This run uses the ASAP7 PDK with modified .lib files. The gates' delay, capacitance and power values were changed, so the results differ from those of the original ASAP7. The other PDK files (.lef, .gds, wire RC) are unchanged.

$ cat src/rtl/control_unit.sv
// control_unit: multi-cycle Moore control FSM; define MULDIV_EN to enable MUL/DIV (T6 step, HIin/LOin)
module control_unit (
  input  logic        clock,
  input  logic        clear,
  input  logic [31:0] ir,
  input  logic        run,
  input  logic        mem_ready,
  output logic        PCout,
  output logic        IncPC,
  output logic        MARin,
  output logic        memRead,
  output logic        MDRin,
  output logic        MDRout,
  output logic        IRin,
  output logic        Yin,
  output logic        Zin,
  output logic        Zhighout,
  output logic        Zlowout,
  output logic        HIin,
  output logic        LOin,
  output logic [15:0] Rin,
  output logic [15:0] Rout,
  output logic [4:0]  alu_op,
  output logic        halted,
  output logic        illegal
);
  typedef enum logic [3:0] {IDLE, T0, T1, T2, T3, T4, T5, T6, HALT} state_t;
  state_t state;
  logic [4:0] op;
  logic [3:0] ra, rb, rc;
  logic is_alu, is_md, is_halt, legal, unused_ir;
  assign op = ir[31:27];
  assign ra = ir[26:23];
  assign rb = ir[22:19];
  assign rc = ir[18:15];
  assign unused_ir = ^ir[14:0];
  assign is_alu = op >= 5'd3 && op <= 5'd10;
  assign is_halt = op == 5'd27;
`ifdef MULDIV_EN
  assign is_md = op == 5'd15 || op == 5'd16;
  assign HIin = state == T6;
  assign LOin = state == T5 && is_md;
`else
  assign is_md = 1'b0;
  assign HIin = 1'b0;
  assign LOin = 1'b0;
`endif
  assign legal = is_alu || is_md;
  // sequencing; run is only consulted when leaving IDLE, T5 or T6 so an instruction always completes
  always_ff @(posedge clock or negedge clear)
    if (!clear) state <= IDLE;
    else case (state)
      IDLE: state <= run ? T0 : IDLE;
      T0: state <= T1;
      T1: state <= mem_ready ? T2 : T1;
      T2: state <= T3;
      T3: state <= legal ? T4 : is_halt ? HALT : IDLE;
      T4: state <= T5;
      T5: state <= is_md ? T6 : run ? T0 : IDLE;
      T6: state <= run ? T0 : IDLE;
      HALT: state <= HALT;
      default: state <= IDLE;
    endcase
  assign PCout = state == T0;
  assign IncPC = state == T0;
  assign MARin = state == T0;
  assign memRead = state == T1;
  assign MDRin = state == T1;
  assign MDRout = state == T2;
  assign IRin = state == T2;
  assign Yin = state == T3 && legal;
  assign Zin = state == T4;
  assign Zlowout = state == T5;
  assign Zhighout = state == T6;
  assign alu_op = state == T4 ? op : 5'd0;
  assign Rin = state == T5 && is_alu ? 16'd1 << ra : 16'd0;
  assign halted = state == HALT;
  assign illegal = state == T3 && !legal && !is_halt;
  // operand drive: MUL/DIV read Ra then Rb, ALU ops read Rb then Rc
  always_comb begin
    Rout = 16'd0;
    if (state == T3 && legal) Rout = 16'd1 << (is_md ? ra : rb);
    else if (state == T4) Rout = 16'd1 << (is_md ? rb : rc);
  end
endmodule

$ cat config.mk
export PLATFORM = asap7
export DESIGN_NAME = control_unit
export DESIGN_NICKNAME = d
export VERILOG_FILES = /design/src/rtl/control_unit.sv
export SDC_FILE = /design/constraint.sdc
export NUM_CORES = 1
export LEC_CHECK = 0
export BUFFER_PORTS_ARGS = -buffer_cell BUFx2_ASAP7_75t_R
export CORE_MARGIN = 1
export CORE_UTILIZATION = 40
export CORNER = TC
export DETAILED_ROUTE_END_ITERATION = 8
export PLACE_DENSITY_LB_ADDON = 0.12
export SETUP_SLACK_MARGIN = 50.0
export SLEW_MARGIN = 20
export SYNTH_ARGS = -nofsm -noshare
export SYNTH_HDL_FRONTEND = slang
export SYNTH_SLANG_ARGS = --single-unit
export TC_NLDM_LIB_FILES = /design/modified/asap7sc7p5t_AO_RVT_TT_nldm_211120.lib /design/modified/asap7sc7p5t_INVBUF_RVT_TT_nldm_220122.lib /design/modified/asap7sc7p5t_OA_RVT_TT_nldm_211120.lib /design/modified/asap7sc7p5t_SIMPLE_RVT_TT_nldm_211120.lib /design/modified/asap7sc7p5t_SEQ_RVT_TT_nldm_220123.lib
$ cat constraint.sdc
# times in ps, capacitances in fF
create_clock -name clock -period 410 [get_ports clock]
set_input_delay 20.5 -clock clock [delete_from_list [all_inputs] [get_ports clock]]
set_output_delay 20.5 -clock clock [all_outputs]
set_load 1 [all_outputs]
$ cat asap7_excerpts/config.mk
# Excerpt of asap7/config.mk
# A value set with ?= is a default, which the design's own settings replace.
export DONT_USE_CELLS          = *x1p*_ASAP7* *xp*_ASAP7*
export DONT_USE_CELLS          += SDF* ICG*
export IO_PLACER_H             ?= M4
export IO_PLACER_V             ?= M5
export MIN_ROUTING_LAYER       ?= M2
export MIN_CLK_ROUTING_LAYER   ?= M4
export MAX_ROUTING_LAYER       ?= M7
$ cat asap7_excerpts/tech.lef
# Excerpt of asap7/lef/asap7_tech_1x_201209.lef
LAYER M2
  TYPE ROUTING ;
  DIRECTION HORIZONTAL ;
  WIDTH 0.018 ;
  PITCH 0.045 0.036 ;
END M2
LAYER M3
  TYPE ROUTING ;
  DIRECTION VERTICAL ;
  PITCH 0.036 ;
  WIDTH 0.018 ;
END M3
LAYER M4
  TYPE ROUTING ;
  DIRECTION HORIZONTAL ;
  PITCH 0.048 ;
  WIDTH 0.024 ;
END M4
LAYER M5
  TYPE ROUTING ;
  DIRECTION VERTICAL ;
  PITCH 0.048 ;
  WIDTH 0.024 ;
END M5
LAYER M6
  TYPE ROUTING ;
  DIRECTION HORIZONTAL ;
  PITCH 0.064 ;
  WIDTH 0.032 ;
END M6
LAYER M7
  TYPE ROUTING ;
  DIRECTION VERTICAL ;
  PITCH 0.064 ;
  WIDTH 0.032 ;
  TYPE ROUTING ;
  DIRECTION VERTICAL ;
END M7
# Excerpt of asap7/lef/asap7sc7p5t_28_R_1x_220121a.lef
SITE asap7sc7p5t
  CLASS CORE ;
  SIZE 0.054 BY 0.270 ;
END asap7sc7p5t
$ cat asap7_excerpts/setRC.tcl
# Excerpt of asap7/setRC.tcl
# kohm/um and fF/um, for estimates until the routed wires are extracted.
set_layer_rc -layer M2 -resistance 4.62311E-02 -capacitance 1.84542E-01
set_layer_rc -layer M3 -resistance 3.63251E-02 -capacitance 1.53955E-01
set_layer_rc -layer M4 -resistance 2.03083E-02 -capacitance 1.89434E-01
set_layer_rc -layer M5 -resistance 1.93005E-02 -capacitance 1.71593E-01
set_layer_rc -layer M6 -resistance 1.18619E-02 -capacitance 1.76146E-01
set_layer_rc -layer M7 -resistance 1.25311E-02 -capacitance 1.47030E-01
set_wire_rc -signal -resistance 3.23151E-02 -capacitance 1.73323E-01
set_wire_rc -clock -resistance 5.13971E-02 -capacitance 1.44549E-01
$ cat asap7_excerpts/modified/cells.lib
/* modified .lib: these are not the original PDK's values */
/* Excerpt of the modified library that the flow read. It holds, for a selection of cell families,
   the type with the most instances after synthesis of run 1. Some cells of the worst setup path
   after synthesis of run 1 are included. Delay tables are given for some arcs of that path, cut to
   the rows and columns near its slews and loads. The other tables are samples, cut to their first
   index points. Units and nominal conditions, the same in each file, are given once. Other cells,
   attributes and tables are omitted. */
/* /design/modified/asap7sc7p5t_AO_RVT_TT_nldm_211120.lib (modified) */
library (asap7sc7p5t_AO_RVT_TT_nldm_211120) {
  delay_model : table_lookup;
  capacitive_load_unit (1,ff);
  leakage_power_unit : "1pW";
  time_unit : "1ps";
  voltage_unit : "1V";
  nom_voltage : 0.7;
  lu_table_template (delay_template_7x7_x1) {
    variable_1 : input_net_transition;
    variable_2 : total_output_net_capacitance;
  }
  cell (AO21x1_ASAP7_75t_R) {
    area : 0.08748;
    leakage_power () {
      value : 53.3865;
    }
    pin (Y) {
      direction : output;
      function : "(A1 * A2) + (B)";
      timing () {
        related_pin : "A1";
        timing_sense : positive_unate;
        timing_type : combinational;
        cell_rise (delay_template_7x7_x1) {
          index_1 ("5, 10");
          index_2 ("0.72, 1.44, 2.88");
          values ( \
            "18.3431, 21.9433, 28.4854", \
            "19.5619, 23.1604, 29.6965" \
          );
        }
      }
    }
    pin (A1) {
      direction : input;
      capacitance : 0.606067;
    }
    pin (A2) {
      direction : input;
      capacitance : 0.621322;
    }
    pin (B) {
      direction : input;
      capacitance : 0.622103;
    }
  }
}
/* /design/modified/asap7sc7p5t_INVBUF_RVT_TT_nldm_220122.lib (modified) */
library (asap7sc7p5t_INVBUF_RVT_TT_nldm_211120) {
  lu_table_template (delay_template_7x7_x1) {
    variable_1 : input_net_transition;
    variable_2 : total_output_net_capacitance;
  }
  cell (BUFx2_ASAP7_75t_R) {
    area : 0.0729;
    leakage_power () {
      value : 80.4913;
    }
    pin (Y) {
      direction : output;
      function : "A";
      timing () {
        related_pin : "A";
        timing_sense : positive_unate;
        timing_type : combinational;
        cell_rise (delay_template_7x7_x1) {
          index_1 ("5, 10");
          index_2 ("1.44, 2.88, 5.76");
          values ( \
            "19.5386, 23.364, 30.2573", \
            "21.5895, 25.3346, 32.3542" \
          );
        }
      }
    }
    pin (A) {
      direction : input;
      capacitance : 0.534279;
    }
  }
  cell (INVx1_ASAP7_75t_R) {
    area : 0.04374;
    leakage_power () {
      value : 22.5099;
    }
    pin (Y) {
      direction : output;
      function : "!A";
    }
    pin (A) {
      direction : input;
      capacitance : 0.533138;
    }
  }
  cell (INVx2_ASAP7_75t_R) {
    area : 0.05832;
    pin (Y) {
      direction : output;
      function : "!A";
      timing () {
        related_pin : "A";
        timing_sense : negative_unate;
        timing_type : combinational;
        cell_fall (delay_template_7x7_x1) {
          index_1 ("40, 80, 160");
          index_2 ("1.44, 2.88, 5.76");
          values ( \
            "15.7498, 21.5934, 30.2894", \
            "20.5493, 28.6326, 40.8006", \
            "26.4911, 37.6716, 54.2601" \
          );
        }
      }
    }
    pin (A) {
      direction : input;
      capacitance : 1.02582;
    }
  }
}
/* /design/modified/asap7sc7p5t_OA_RVT_TT_nldm_211120.lib (modified) */
library (asap7sc7p5t_OA_RVT_TT_nldm_211120) {
  lu_table_template (delay_template_7x7_x1) {
    variable_1 : input_net_transition;
    variable_2 : total_output_net_capacitance;
  }
  cell (OA211x2_ASAP7_75t_R) {
    area : 0.11664;
    leakage_power () {
      value : 77.6385;
    }
    pin (Y) {
      direction : output;
      function : "(A1 * B * C) + (A2 * B * C)";
      timing () {
        related_pin : "A1";
        timing_sense : positive_unate;
        timing_type : combinational;
        cell_rise (delay_template_7x7_x1) {
          index_1 ("5, 10, 20");
          index_2 ("1.44, 2.88");
          values ( \
            "31.5195, 36.5357", \
            "33.2077, 38.2302", \
            "36.916, 41.9203" \
          );
        }
      }
    }
    pin (A1) {
      direction : input;
      capacitance : 0.507616;
    }
    pin (A2) {
      direction : input;
      capacitance : 0.537584;
    }
    pin (B) {
      direction : input;
      capacitance : 0.409564;
    }
    pin (C) {
      direction : input;
      capacitance : 0.420632;
    }
  }
}
/* /design/modified/asap7sc7p5t_SIMPLE_RVT_TT_nldm_211120.lib (modified) */
library (asap7sc7p5t_SIMPLE_RVT_TT_nldm_211120) {
  lu_table_template (delay_template_7x7_x1) {
    variable_1 : input_net_transition;
    variable_2 : total_output_net_capacitance;
  }
  power_lut_template (power_template_7x7_x1) {
    variable_1 : input_transition_time;
    variable_2 : total_output_net_capacitance;
  }
  cell (AND2x2_ASAP7_75t_R) {
    area : 0.08748;
    leakage_power () {
      value : 91.3695;
    }
    pin (Y) {
      direction : output;
      function : "(A * B)";
      timing () {
        related_pin : "A";
        timing_sense : positive_unate;
        timing_type : combinational;
        cell_rise (delay_template_7x7_x1) {
          index_1 ("5, 10");
          index_2 ("1.44, 2.88, 5.76");
          values ( \
            "21.5838, 25.5638, 32.4787", \
            "22.9292, 26.8972, 33.8388" \
          );
        }
      }
      internal_power () {
        related_pin : "B";
        rise_power (power_template_7x7_x1) {
          index_1 ("5, 10, 20");
          index_2 ("1.44, 2.88, 5.76");
          values ( \
            "0.145331, 0.15191, 0.158647", \
            "0.142523, 0.149031, 0.155922", \
            "0.137467, 0.141244, 0.147254" \
          );
        }
      }
    }
    pin (A) {
      direction : input;
      capacitance : 0.367328;
    }
    pin (B) {
      direction : input;
      capacitance : 0.400005;
    }
  }
  cell (NAND2x1_ASAP7_75t_R) {
    area : 0.08748;
    leakage_power () {
      value : 40.1436;
    }
    pin (Y) {
      direction : output;
      function : "(!A) + (!B)";
      timing () {
        related_pin : "A";
        timing_sense : negative_unate;
        timing_type : combinational;
        cell_rise (delay_template_7x7_x1) {
          index_1 ("5, 10");
          index_2 ("0.72, 1.44");
          values ( \
            "16.1883, 20.8124", \
            "18.8643, 23.6402" \
          );
        }
      }
    }
    pin (A) {
      direction : input;
      capacitance : 1.04959;
    }
    pin (B) {
      direction : input;
      capacitance : 1.04975;
    }
  }
  cell (NOR2x1_ASAP7_75t_R) {
    area : 0.08748;
    leakage_power () {
      value : 36.1076;
    }
    pin (Y) {
      direction : output;
      function : "(!A * !B)";
      timing () {
        related_pin : "A";
        timing_sense : negative_unate;
        timing_type : combinational;
        cell_rise (delay_template_7x7_x1) {
          index_1 ("40, 80, 160");
          index_2 ("0.72, 1.44, 2.88");
          values ( \
            "18.4076, 22.6736, 30.086", \
            "22.9354, 28.592, 37.9148", \
            "27.8046, 35.6774, 48.0938" \
          );
        }
      }
      internal_power () {
        related_pin : "B";
        rise_power (power_template_7x7_x1) {
          index_1 ("5, 10");
          index_2 ("0.72, 1.44, 2.88");
          values ( \
            "0.209835, 0.213947, 0.216902", \
            "0.203182, 0.20951, 0.211265" \
          );
        }
      }
    }
    pin (A) {
      direction : input;
      capacitance : 0.931265;
    }
    pin (B) {
      direction : input;
      capacitance : 0.945977;
    }
  }
  cell (OR4x1_ASAP7_75t_R) {
    area : 0.10206;
    pin (Y) {
      direction : output;
      function : "(A) + (B) + (C) + (D)";
      timing () {
        related_pin : "A";
        timing_sense : positive_unate;
        timing_type : combinational;
        cell_fall (delay_template_7x7_x1) {
          index_1 ("20, 40");
          index_2 ("1.44, 2.88");
          values ( \
            "70.1159, 81.9679", \
            "80.3826, 92.1418" \
          );
        }
      }
    }
    pin (A) {
      direction : input;
      capacitance : 0.584252;
    }
    pin (B) {
      direction : input;
      capacitance : 0.540818;
    }
    pin (C) {
      direction : input;
      capacitance : 0.536821;
    }
    pin (D) {
      direction : input;
      capacitance : 0.555887;
    }
  }
  cell (OR5x1_ASAP7_75t_R) {
    area : 0.11664;
    leakage_power () {
      value : 62.9941;
    }
    pin (Y) {
      direction : output;
      function : "(A) + (B) + (C) + (D) + (E)";
      timing () {
        related_pin : "D";
        timing_sense : positive_unate;
        timing_type : combinational;
        cell_fall (delay_template_7x7_x1) {
          index_1 ("20, 40, 80, 160");
          index_2 ("1.44, 2.88, 5.76, 11.52");
          values ( \
            "94.2707, 107.373, 128.717, 165.704", \
            "100.683, 113.747, 135.094, 172.103", \
            "110.72, 124.087, 145.672, 182.779", \
            "125.083, 138.895, 161.043, 198.841" \
          );
        }
      }
    }
    pin (A) {
      direction : input;
      capacitance : 0.506328;
    }
    pin (B) {
      direction : input;
      capacitance : 0.460274;
    }
    pin (C) {
      direction : input;
      capacitance : 0.458646;
    }
    pin (D) {
      direction : input;
      capacitance : 0.459263;
    }
    pin (E) {
      direction : input;
      capacitance : 0.495825;
    }
  }
  cell (TIEHIx1_ASAP7_75t_R) {
    area : 0.04374;
    leakage_power () {
      value : 0.36827;
    }
    pin (H) {
      direction : output;
      function : "1";
    }
  }
  cell (XNOR2x2_ASAP7_75t_R) {
    area : 0.16038;
    leakage_power () {
      value : 158.48;
    }
    pin (Y) {
      direction : output;
      function : "(A * B) + (!A * !B)";
      timing () {
        related_pin : "A";
        timing_sense : positive_unate;
        timing_type : combinational;
        when : "B";
        cell_rise (delay_template_7x7_x1) {
          index_1 ("5, 10, 20");
          index_2 ("1.44, 2.88, 5.76");
          values ( \
            "39.9959, 46.7458, 58.3375", \
            "42.1047, 48.8538, 60.4478", \
            "46.2108, 52.9375, 64.4883" \
          );
        }
      }
    }
    pin (A) {
      direction : input;
      capacitance : 0.807304;
    }
    pin (B) {
      direction : input;
      capacitance : 0.780489;
    }
  }
}
/* /design/modified/asap7sc7p5t_SEQ_RVT_TT_nldm_220123.lib (modified) */
library (asap7sc7p5t_SEQ_RVT_TT_nldm_220123) {
  lu_table_template (delay_template_7x7) {
    variable_1 : input_net_transition;
    variable_2 : total_output_net_capacitance;
  }
  power_lut_template (passive_power_template_7x1) {
    variable_1 : input_transition_time;
  }
  cell (DFFASRHQNx1_ASAP7_75t_R) {
    area : 0.37908;
    leakage_power () {
      value : 124.079;
    }
    pin (QN) {
      direction : output;
      function : "IQN";
      timing () {
        related_pin : "CLK";
        timing_sense : non_unate;
        timing_type : rising_edge;
        cell_rise (delay_template_7x7) {
          index_1 ("5, 10");
          index_2 ("2.88, 5.76");
          values ( \
            "82.552, 100.468", \
            "84.7476, 102.665" \
          );
        }
      }
    }
    pin (CLK) {
      direction : input;
      capacitance : 0.453641;
      internal_power () {
        when : "(!D * !RESETN * !SETN * !QN)";
        rise_power (passive_power_template_7x1) {
          index_1 ("5, 10");
          values ( \
            "0.224292, 0.221851" \
          );
        }
      }
    }
    pin (D) {
      direction : input;
      capacitance : 0.550445;
    }
    pin (RESETN) {
      direction : input;
      capacitance : 0.724994;
    }
    pin (SETN) {
      direction : input;
      capacitance : 1.05786;
    }
    ff (IQN,IQNN) {
      clear : "!SETN";
      clocked_on : "CLK";
      next_state : "!D";
      preset : "!RESETN";
    }
  }
}
(results with the modified .lib)
; ---- Cells and area after synthesis of run 1, for the excerpt's cell types
[synth_cell_usage]
columns = cell, n, total_area_um2
row1 = AND2x2, 17, 1.487
row2 = NOR2x1, 17, 1.487
row3 = INVx1, 17, 0.744
row4 = AO21x1, 13, 1.137
row5 = BUFx2, 12, 0.875
row6 = DFFASRHQNx1, 4, 1.516
row7 = OR5x1, 3, 0.350
row8 = NAND2x1, 3, 0.262
row9 = INVx2, 2, 0.117
row10 = XNOR2x2, 1, 0.160
row11 = OA211x2, 1, 0.117
row12 = OR4x1, 1, 0.102
row13 = TIEHIx1, 1, 0.044
row14 = types not in the excerpt (8), 42, 4.374
row15 = total, 134, 12.772

; ---- Slew, load and delay along the worst setup path after synthesis of run 1
; Ideal clock, no wire load.
[synth_path_start]
path_kind = reg-to-output
launch_clk_at_ps = 0.0
[synth_path_arcs]
columns = cell, pins, edges, input_slew_ps, fanout, load_cap_fF, cell_delay_ps
row1 = DFFASRHQNx1, CLK->QN, rise->rise, 0.0, 7, 4.27, 89.0
row2 = INVx2, A->Y, rise->fall, 64.6, 5, 2.34, 23.2
row3 = OR4x1, A->Y, fall->fall, 26.4, 5, 2.85, 85.0
row4 = OR5x1, D->Y, fall->fall, 52.7, 4, 3.76, 123.6
row5 = NOR2x1, A->Y, fall->rise, 67.4, 1, 1.00, 23.5
[synth_path_end]
arrival_time_ps = 344.3
required_ps = 389.5
slack_ps = 45.2

(results with the modified .lib)
==> results of run 1 <==
==> critical path, stage by stage (launching register included) <==
cell and delay (ps):
DFFASRHQNx1 79, INVx2 15, OR4x1 87, OR5x1 92
BUFx3 33, NOR2x1 14, BUFx3 23
==> what timing repair did <==
action                                  4_1_cts  5_1_grt
endpoints found under the hold margin         4        0
setup buffers                                 7        4
resized for setup                            12       10
endpoints found under the setup margin       21       19
hold buffers                                  2        0
pin swaps                                     4        6
==> stage by stage <==
step / utilization, % / cell area (um2) / TNS [ps]
floorplan: - / 12.9 / 0
global placement: 61.6 / 18.7 / 0
detailed placement: 61.6 / 18.7 / 0
CTS: 65.4 / 19.8 / 0
finish: 68.8 / 20.9 / 0
global route: 68.8 / 20.9 / -10.7
==> layer usage <==
| metal | vias up | wire (um) |
|---|---|---|
| M5 | 0 | 36 |
| M3 | 136 | 192 |
| M7 | - | 0 |
| M4 | 56 | 36 |
| M1 | 638 | - |
| M6 | 0 | 0 |
| M2 | 800 | 124 |
==> worst max-delay path by stage <==
stage,startpoint,endpoint,slack (ps),depth (start not counted)
6_report,state[3]$_DFF_PN0_,Rin[3],6,6
3_3_place_gp,state[0]$_DFF_PN0_,Rin[9],32,5
4_1_cts,state[0]$_DFF_PN0_,Rin[13],7,6
3_5_place_dp,state[0]$_DFF_PN0_,Rin[8],27,5
5_1_grt,state[3]$_DFF_PN0_,Rin[3],-4,6
2_1_floorplan,state[0]$_DFF_PN0_,Rin[13],45,4
==> power by group through the flow <==
stage               combinational, mW  clock, mW  sequential (mW)
finish                         0.0925     0.0120           0.0161
global route                   0.0976     0.0127           0.0164
CTS                            0.0863     0.0121           0.0162
detailed placement             0.0795          0           0.0164
global placement               0.0786          0           0.0161
floorplan                      0.0544          0           0.0193
==> kinds of logic after synthesis <==
kind of cell           synth area share (%)
flip-flops                             11.9
XOR/XNOR                               2.51
AO/OA/AOI/OAI                          18.0
AND/OR/NAND/NOR                        53.3
other                                 0.685
buffers and inverters                  13.6
==> synthesized netlist by cell type, drive strengths merged (3+ instances only) <==
| cell | n |
|---|---|
| AND4 | 8 |
| OR5 | 3 |
| AO21 | 13 |
| AND2 | 17 |
| NOR2 | 17 |
| AND5 | 10 |
| INV | 19 |
| AO32 | 9 |
| BUF | 12 |
| AND3 | 11 |
| DFFASRHQN | 4 |
| NAND2 | 3 |
==> area by class of cell <==
class                           instances  share of cell area [%]
Clock buffer                            3                    1.05
Inverter                               19                    4.19
Multi-Input combinational cell         97                    48.1
Sequential cell                         4                    7.27
Tap cell                               40                    5.59
Tie cell                                6                    1.26
Timing Repair Buffer                   87                    32.6
==> impl_results.md, run 1 <==
- WL/cell: 1.52 um
- Switch Pwr: 0.0519 mW
- Vias in the first global route: 1522
- Max reg flops: 4
- DRC marker count from the first detailed-route iteration: 47
- Main synth FF type: DFFASRHQNx1
- Pwr dens: 5780 nW/um2
- Top cell type's share of synthesized area: 11.9%
- Share of cells above drive strength 1: 55.1%
- RSZ-0062 raised after global routing: yes
- Antenna Cells: 0
- Syn_area_per_cell: 0.0953 um2
- Dpl ws: 26.9 ps
- Die Span Y: 7.65 um
- Initial Utilization: 42.1%
- Via/cell ratio: 6.37
- Area grow syn2layout: 63.4%
- Placed Instances: 240
- Status: complete, no violations
- Clock power frac: 9.9%
- Register share of total power: 13.3%
- Peak fanout along the critical path: 5
- Max clock buf depth: 2
- First-pass GRT wire length: 604 um
- HPWL Detailed: 320 um
- Sequential element share of the synthesized area: 11.9%
- Final WS setup: 6.05 ps
- Flops & latches, synth: 4
- H-tree levels: 1
- Final ANT Viol Nets: 0
- Max Freq: 2480 MHz
- Critical Setup Path Class: reg2out
- Register area: 1.52 um2
- Worst r2r path cells: 7
- Nets@finish: 254
- DRC viols: 0
- Post-Route WL: 389 um
- Biggest registers after layout: state: 4 flops
- Final clock skew: 1.98 ps
- Clock-pin slew on the worst setup and hold paths: 11 ps
- Port Buf Inserts: 70
- Tightest Pin Transition: 58.0 ps
- Multi-input logic area: 10.0 um2
- Period utilization: 98.5%
- Busiest grt layer: M3
- Pins Over Slew Limit: 0
- Hold Vio Cnt, Final: 0
- GP Congestion: 0.483
- Fin Hold WS: 1.79 ps
- Final non-filler cell total: 256
- DIE AREA: 58.5 um2
- Worst R2R Setup Slack: 100 ps
- Largest net degree at the start of global routing: 11
- # IOs: 88
- Biggest register: state
- Leakage power: 12.3 nW
- # setup viols final: 0
- Worst reg2reg path startpoint: state[2]$_DFF_PN0_
- Remaining Overflow, GRT: 0
- Worst slew margin: 81.9%
- Internal cell power: 0.0686 mW
- Type of origin of the critical path: flip-flop
- Netlist cell types: 21
- Skew-Pair Late Insertion Delay: 40 ps
- Largest cells by area after synthesis: DFFASRHQNx1, AND2x2, NOR2x1
- Final Power: 0.121 mW
- # clock sinks: 4
- Most frequent cells in the layout: BUFx2, BUFx3, AND2x2
- Async S/R FF share, synth: 100%
- Period minus WS final: 404 ps
- Switching portion of total power: 43.1%
- M2 usage: 15.2%
- Core ar.: 30.3 um2
- Ys Warns: 1
- Worst path required time: 390 ps
- GRT Util Overall: 7.65%
- Fillers: 176
- Mapped Cells: 134
- Root Buffer: BUFx2
- CP Data Arrival Time: 383 ps
- Post-Syn Area: 12.8 um2
- M4 usage: 2.05%
- Worst r2r dst: state[2]$_DFF_PN0_
- Hold Path Class: in2async
- M3 usage: 15.8%
- Pre-Repair DR Iteration Count: 2
- Synth area leader: DFFASRHQNx1
- Num CTS Buffers: 3
- CTS tree: done
- Row count: 20
- Leading cell type in the layout, fill and taps excluded: BUFx2
- Vias: 1630
- Power share of the combinational group: 76.8%
- Crit end category: primary output
- Worst vdd ir: 2.56 mV
- Die Span X: 7.65 um
- Max-Cap Viols: 0
No activity file was read; power rests on OpenSTA's default activity.
==> run 2: changes to the inputs <==
- CORE_ASPECT_RATIO: not set -> 0.8
- CORE_UTILIZATION: 40 -> 41
- CTS_BUF_LIST: not set -> BUFx4_ASAP7_75t_R BUFx8_ASAP7_75t_R
- SLEW_MARGIN: 20 -> 10
(results with the modified .lib)
==> run 2 against run 1 <==
  * Largest power group unchanged
  * Sequential cell count unchanged
  * Global-route usage up 1.0 points
  * Sequential power about the same
  * Die area down 1.6%
  * Clock skew down 1.2 ps
  * Non-clock buffer count down 4
  * The run now ends with setup timing unresolved
  * Final cell count down 3.1%
  * Clock power up 48%
  * Critical path depth down 1
==> impl_results.md, run 2 (synthesized netlist as in run 1, its figures left out) <==
- Final non-filler cell total: 248 (-3.1%)
- Worst vdd ir: 1.28 mV (-50%)
- Nets@finish: 250 (-1.6%)
- Period utilization: 105% (+6.4 points)
- Status: finished with violations
- Failing checks: setup timing
- Post-Route WL: 424 um (+9.0%)
- Worst slew margin: 75.9% (-5.9 points)
- Max clock buf depth: 2 (unchanged)
- Peak fanout along the critical path: 5 (unchanged)
- DIE AREA: 57.6 um2 (-1.6%)
- Remaining Overflow, GRT: 0 (unchanged)
- RSZ-0062 raised after global routing: yes
- Die Span X: 8.24 um (+7.7%)
- Multi-input logic area: 10.0 um2 (unchanged)
- Final Power: 0.124 mW (+2.9%)
- # clock sinks: 4 (unchanged)
- Area post-placement: 18.6 um2 (-0.62%)
- Largest net degree at the start of global routing: 11 (unchanged)
- Final ANT Viol Nets: 0 (unchanged)
- HPWL Detailed: 341 um (+6.5%)
- Worst r2r path cells: 6 (-1)
- Hold Vio Cnt, Final: 0 (unchanged)
- Critical Setup Path Class: reg2out
- Vias: 1618 (-0.74%)
- First-pass GRT wire length: 656 um (+8.6%)
- Period minus WS final: 430 ps (+26.3 ps)
- Pre-Repair DR Iteration Count: 2 (unchanged)
- Initial Utilization: 42.3% (+0.20 points)
- WL/cell: 1.71 um (+13%)
- Worst path required time: 390 ps (about the same)
- Num CTS Buffers: 3 (unchanged)
- Root Buffer: BUFx4
- # setup viols final: 12 (+12)
- Final clock skew: 0.740 ps (-1.24 ps)
- Biggest registers after layout: state: 4 flops
- Skew-Pair Late Insertion Delay: 51 ps (+11 ps)
- Most frequent cells in the layout: BUFx2, BUFx3, AND2x2
- Hold Path Class: in2async
- Via/cell ratio: 6.52 (+2.5%)
- Clock-pin slew on the worst setup and hold paths: 11 ps (about the same)
- # IOs: 88 (unchanged)
- Biggest register: state
- Port Buf Inserts: 70 (unchanged)
- Crit end category: primary output
- Row count: 18 (-10%)
- Area grow syn2layout: 60.3%
- Tightest Pin Transition: 77.0 ps (+19.0 ps)
- Max reg flops: 4 (unchanged)
- Post-route cell area: 20.5 um2 (-1.9%)
- DRC marker count from the first detailed-route iteration: 41 (-13%)
- Register area: 1.52 um2 (unchanged)
- Fillers: 188 (+6.8%)
- Leading cell type in the layout, fill and taps excluded: BUFx2
- Leakage power: 11.9 nW (-3.5%)
- H-tree levels: 1 (unchanged)
- Core ar.: 30.2 um2 (-0.48%)
- Share of cells above drive strength 1: 54.2% (-0.85 points)
- Antenna Cells: 0 (unchanged)
- Pwr dens: 6060 nW/um2 (+4.9%)
- Final setup TNS: -152 ps (-152 ps)
- Vias in the first global route: 1562 (+2.6%)
- GRT Util Overall: 8.67% (+1.0 points)
- DRC viols: 0 (unchanged)
- CTS tree: done
- Type of origin of the critical path: flip-flop
- CP Data Arrival Time: 410 ps (+26 ps)
- Placed Instances: 236 (-1.7%)
- Dpl ws: 24.1 ps (-2.79 ps)
- Pins Over Slew Limit: 0 (unchanged)
- Final WS setup: -20.3 ps (-26.3 ps)
- GP Congestion: 0.533 (+10%)
- Max Freq: 2320 MHz (-6.1%)
- Max-Cap Viols: 0 (unchanged)
- Die Span Y: 6.99 um (-8.6%)
run 2: changes by cell type in the layout (fill, tap and decap cells not counted):
cell	previous run	this run
BUFx3	31	26
BUFx2	59	57
BUFx4	0	3
run 2: repair_timing:
| action | in CTS | in global routing |
|---|---|---|
| endpoints found under the setup margin | 32 | 31 |
| endpoints found under the hold margin | 4 | 0 |
| hold buffers | 3 | 0 |
| gates resized for setup | 18 | 4 |
| setup buffers | 4 | 2 |
| pin swaps | 13 | 3 |
run 2: where the power goes:
part	internal (mW)	leakage (nW)	total, mW	switching (mW)
logic	0.0441	11.4	0.0901	0.0459
registers	0.0135	0.270	0.0162	0.00265
clock network	0.0132	0.211	0.0178	0.00461
run 2: path summary, 6_finish.rpt:
kind	slack, ps	endpoint	start
max in group asynchronous	381	state[2]$_DFF_PN0_	clear
worst max register to register	114	state[2]$_DFF_PN0_	state[2]$_DFF_PN0_
worst max-delay path	-20	Rin[4]	state[0]$_DFF_PN0_
worst min-delay path	11	state[3]$_DFF_PN0_	clear
min in group clock	14	state[0]$_DFF_PN0_	run
worst min register to register	112	state[3]$_DFF_PN0_	state[3]$_DFF_PN0_
run 2: final cells by class:
type                       instances  area share, %
multi-input combinational         97           49.0
sequential                         4           7.41
tap                               36           5.13
clock buffer                       3           1.50
timing repair buffer              83           31.4
inverter                          19           4.27
tie                                6           1.28
run 2: layer usage:
layer,wire [um],GRT usage (%),up-vias
M1,-,-,630
M2,138,17.7,805
M3,199,16.9,144
M4,62,4.11,39
M5,24,3.80,0
M6,0,0,0
M7,0,0,-
run 2: through the flow:
stage	hold WS, ps	util, %
finish	10.7	67.8
global route	11.4	67.8
CTS	9.37	65.5
detailed placement	11.0	61.5
global placement	10.9	61.5
floorplan	-6.38	-
run 2: worst max-delay path, stage by stage, from the launching register on:
cell         delay, ps
DFFASRHQNx1         77
INVx2               15
OR4x1               90
OR5x1              126
NOR2x1              24
BUFx3               26
==> run 3: changes to the inputs <==
- BUFFER_PORTS_ARGS: -buffer_cell BUFx2_ASAP7_75t_R -> -buffer_cell BUFx3_ASAP7_75t_R
(results with the modified .lib)
==> run 3 against run 2 <==
  * Wire length decreased by 3.3%
  * Largest cell class unchanged
  * Count of clock-buffer cells in the layout is the same
  * Hold slack got worse by 1.8 ps
  * Maximum frequency grew 1.4%
  * Critical path type unchanged
  * Largest power group unchanged
  * The run still ends with setup timing unresolved
==> impl_results.md, run 3 (synthesized netlist as in run 1, its figures left out) <==
- Status: finished with violations
- Failing checks: setup timing
- Cell family with most CP delay: simple AND/OR/NAND/NOR gates
- Post-Route WL: 410 um (-3.3%)
- Final non-filler cell total: 250 (+0.81%)
- Pwr dens: 6290 nW/um2 (+3.8%)
- Max-Cap Viols: 0 (unchanged)
- # clock sinks: 4 (unchanged)
- M3 usage: 16.4% (-0.50 points)
- Biggest registers after layout: state: 4 flops
- Worst vdd ir: 1.22 mV (-4.6%)
- Most used cell, CP: BUFx3
- Max Freq: 2360 MHz (+1.4%)
- Hold Path Class: in2async
- Biggest register: state
- # setup viols final: 12 (unchanged)
- Core Util, Final: 71.9% (+4.1 points)
- Tightest Pin Transition: 76.6 ps (-0.354 ps)
- H-tree levels: 1 (unchanged)
- Final WS setup: -14.3 ps (+5.96 ps)
- Row count: 18 (unchanged)
- Port Buf Inserts: 70 (unchanged)
- Most frequent cells in the layout: BUFx3, AND2x2, INVx1, NOR2x1, AO21x1
- Area post-placement: 19.6 um2 (+5.5%)
- DRC viols: 0 (unchanged)
- Pins Over Slew Limit: 0 (unchanged)
- Largest net degree at the start of global routing: 11 (unchanged)
- Worst R2R Setup Slack: 106 ps (-8 ps)
- Skew-Pair Late Insertion Delay: 50 ps (about the same)
- Crit end category: primary output
- WL/cell: 1.64 um (-4.1%)
- Area grow syn2layout: 69.9%
- CTS tree: done
- Dpl ws: 27.6 ps (+3.50 ps)
- Peak fanout along the critical path: 5 (unchanged)
- Critical path origin: state[0]$_DFF_PN0_
- Worst r2r path cells: 7 (+1)
- Leading cell type in the layout, fill and taps excluded: BUFx3
- Slowest-stage cell, CP: OR5x1
- Max reg flops: 4 (unchanged)
- Period minus WS final: 424 ps (-5.96 ps)
- Clock-pin slew on the worst setup and hold paths: 11 ps (about the same)
- M4 usage: 4.11% (unchanged)
- Die Span X: 8.24 um (unchanged)
- # IOs: 88 (unchanged)
- M2 usage: 16.5% (-1.2 points)
- Leakage power: 13.9 nW (+17%)
- Vias: 1607 (-0.68%)
- DRC marker count from the first detailed-route iteration: 21 (-49%)
- GP Congestion: 0.542 (+1.6%)
- Vias in the first global route: 1540 (-1.4%)
- Worst reg2reg path startpoint: state[2]$_DFF_PN0_
- Die Span Y: 6.99 um (unchanged)
- Post-route cell area: 21.7 um2 (+6.0%)
- CP Data Arrival Time: 404 ps (-6 ps)
- Type of origin of the critical path: flip-flop
- Worst slew margin: 76.1% (+0.11 points)
- Max incr delay on CP: 99 ps (-26 ps)
- Number of cells on the critical path: 6 (+1)
- Final setup TNS: -121 ps (+30.6 ps)
- Core ar.: 30.2 um2 (unchanged)
- Initial Utilization: 42.3% (unchanged)
- Hold Vio Cnt, Final: 0 (unchanged)
- DIE AREA: 57.6 um2 (unchanged)
- Busiest grt layer: M2
- First-pass GRT wire length: 630 um (-4.0%)
- RSZ-0062 raised after global routing: yes
- Final ANT Viol Nets: 0 (unchanged)
- Placed Instances: 236 (unchanged)
- Share of cells above drive strength 1: 55.1% (+0.89 points)
- Nets@finish: 252 (+0.80%)
- GRT Util Overall: 8.35% (-0.32 points)
- Root Buffer: BUFx4
- Remaining Overflow, GRT: 0 (unchanged)
- Num CTS Buffers: 3 (unchanged)
- Via/cell ratio: 6.43 (-1.5%)
- Max clock buf depth: 2 (unchanged)
- Critical Setup Path Class: reg2out
- Fin Hold WS: 8.93 ps (-1.78 ps)
- Worst Path Buf+Inv: 3 (+1)
- Crit-path cells: INVx2, OR4x1, OR5x1, BUFx3, NOR2x1, BUFx3
- Final clock skew: 0.738 ps (-0.00246 ps)
- Worst path required time: 390 ps (about the same)
- Final Power: 0.137 mW (+10%)
- HPWL Detailed: 343 um (+0.50%)
- Period utilization: 103% (-1.5 points)
- Pre-Repair DR Iteration Count: 2 (unchanged)
- Antenna Cells: 0 (unchanged)
run 3: cell types whose count changed in the layout (fill, tap and decap cells not counted), sizes merged:
| cell | delta |
|---|---|
| BUF | +2 |
run 3: layout make-up:
cell class / count / area (um2)
multi-input cells: 97 / 10.2
fillers: 198 / 8.49
repair buffers: 85 / 7.45
flip-flops and latches: 4 / 1.52
well taps: 36 / 1.05
inverters: 19 / 0.904
clock buffers: 3 / 0.306
tie cells: 6 / 0.262
run 3: final timing paths:
| kind | endpoint |
|---|---|
| worst max-delay path | Rin[1] |
| worst min-delay path | state[0]$_DFF_PN0_ |
| worst max register to register | state[2]$_DFF_PN0_ |
| worst min register to register | state[3]$_DFF_PN0_ |
| max in group asynchronous | state[3]$_DFF_PN0_ |
| min in group clock | state[0]$_DFF_PN0_ |
run 3: layer usage:
| layer | part of all wire, % | wire length, um |
|---|---|---|
| M7 | 0 | 0 |
| M6 | 0 | 0 |
| M5 | 5.9 | 24 |
| M4 | 14 | 58 |
| M3 | 47 | 191 |
| M2 | 33 | 135 |
run 3: report_power, final:
part	switching [mW]	internal [mW]
sequential	0.00252	0.0135
clock	0.00424	0.0132
combinational	0.0478	0.0552
total	0.0546	0.0819
run 3: worst reg2reg max path, stage delays in order (launching register included):
cell and delay, ps:
DFFASRHQNx1 76, BUFx3 30, BUFx6f 20, INVx4 10
AND4x2 47, BUFx3 29, AND3x1 35, OR3x1 35
run 3: timing repair:
| item | 4_1_cts | 5_1_grt |
|---|---|---|
| hold buffers | 3 | 0 |
| setup endpoints to repair | 31 | 30 |
| endpoints found under the hold margin | 4 | 0 |
| pin swaps | 10 | 5 |
| gates resized for setup | 2 | 9 |
| setup buffers | 4 | 4 |
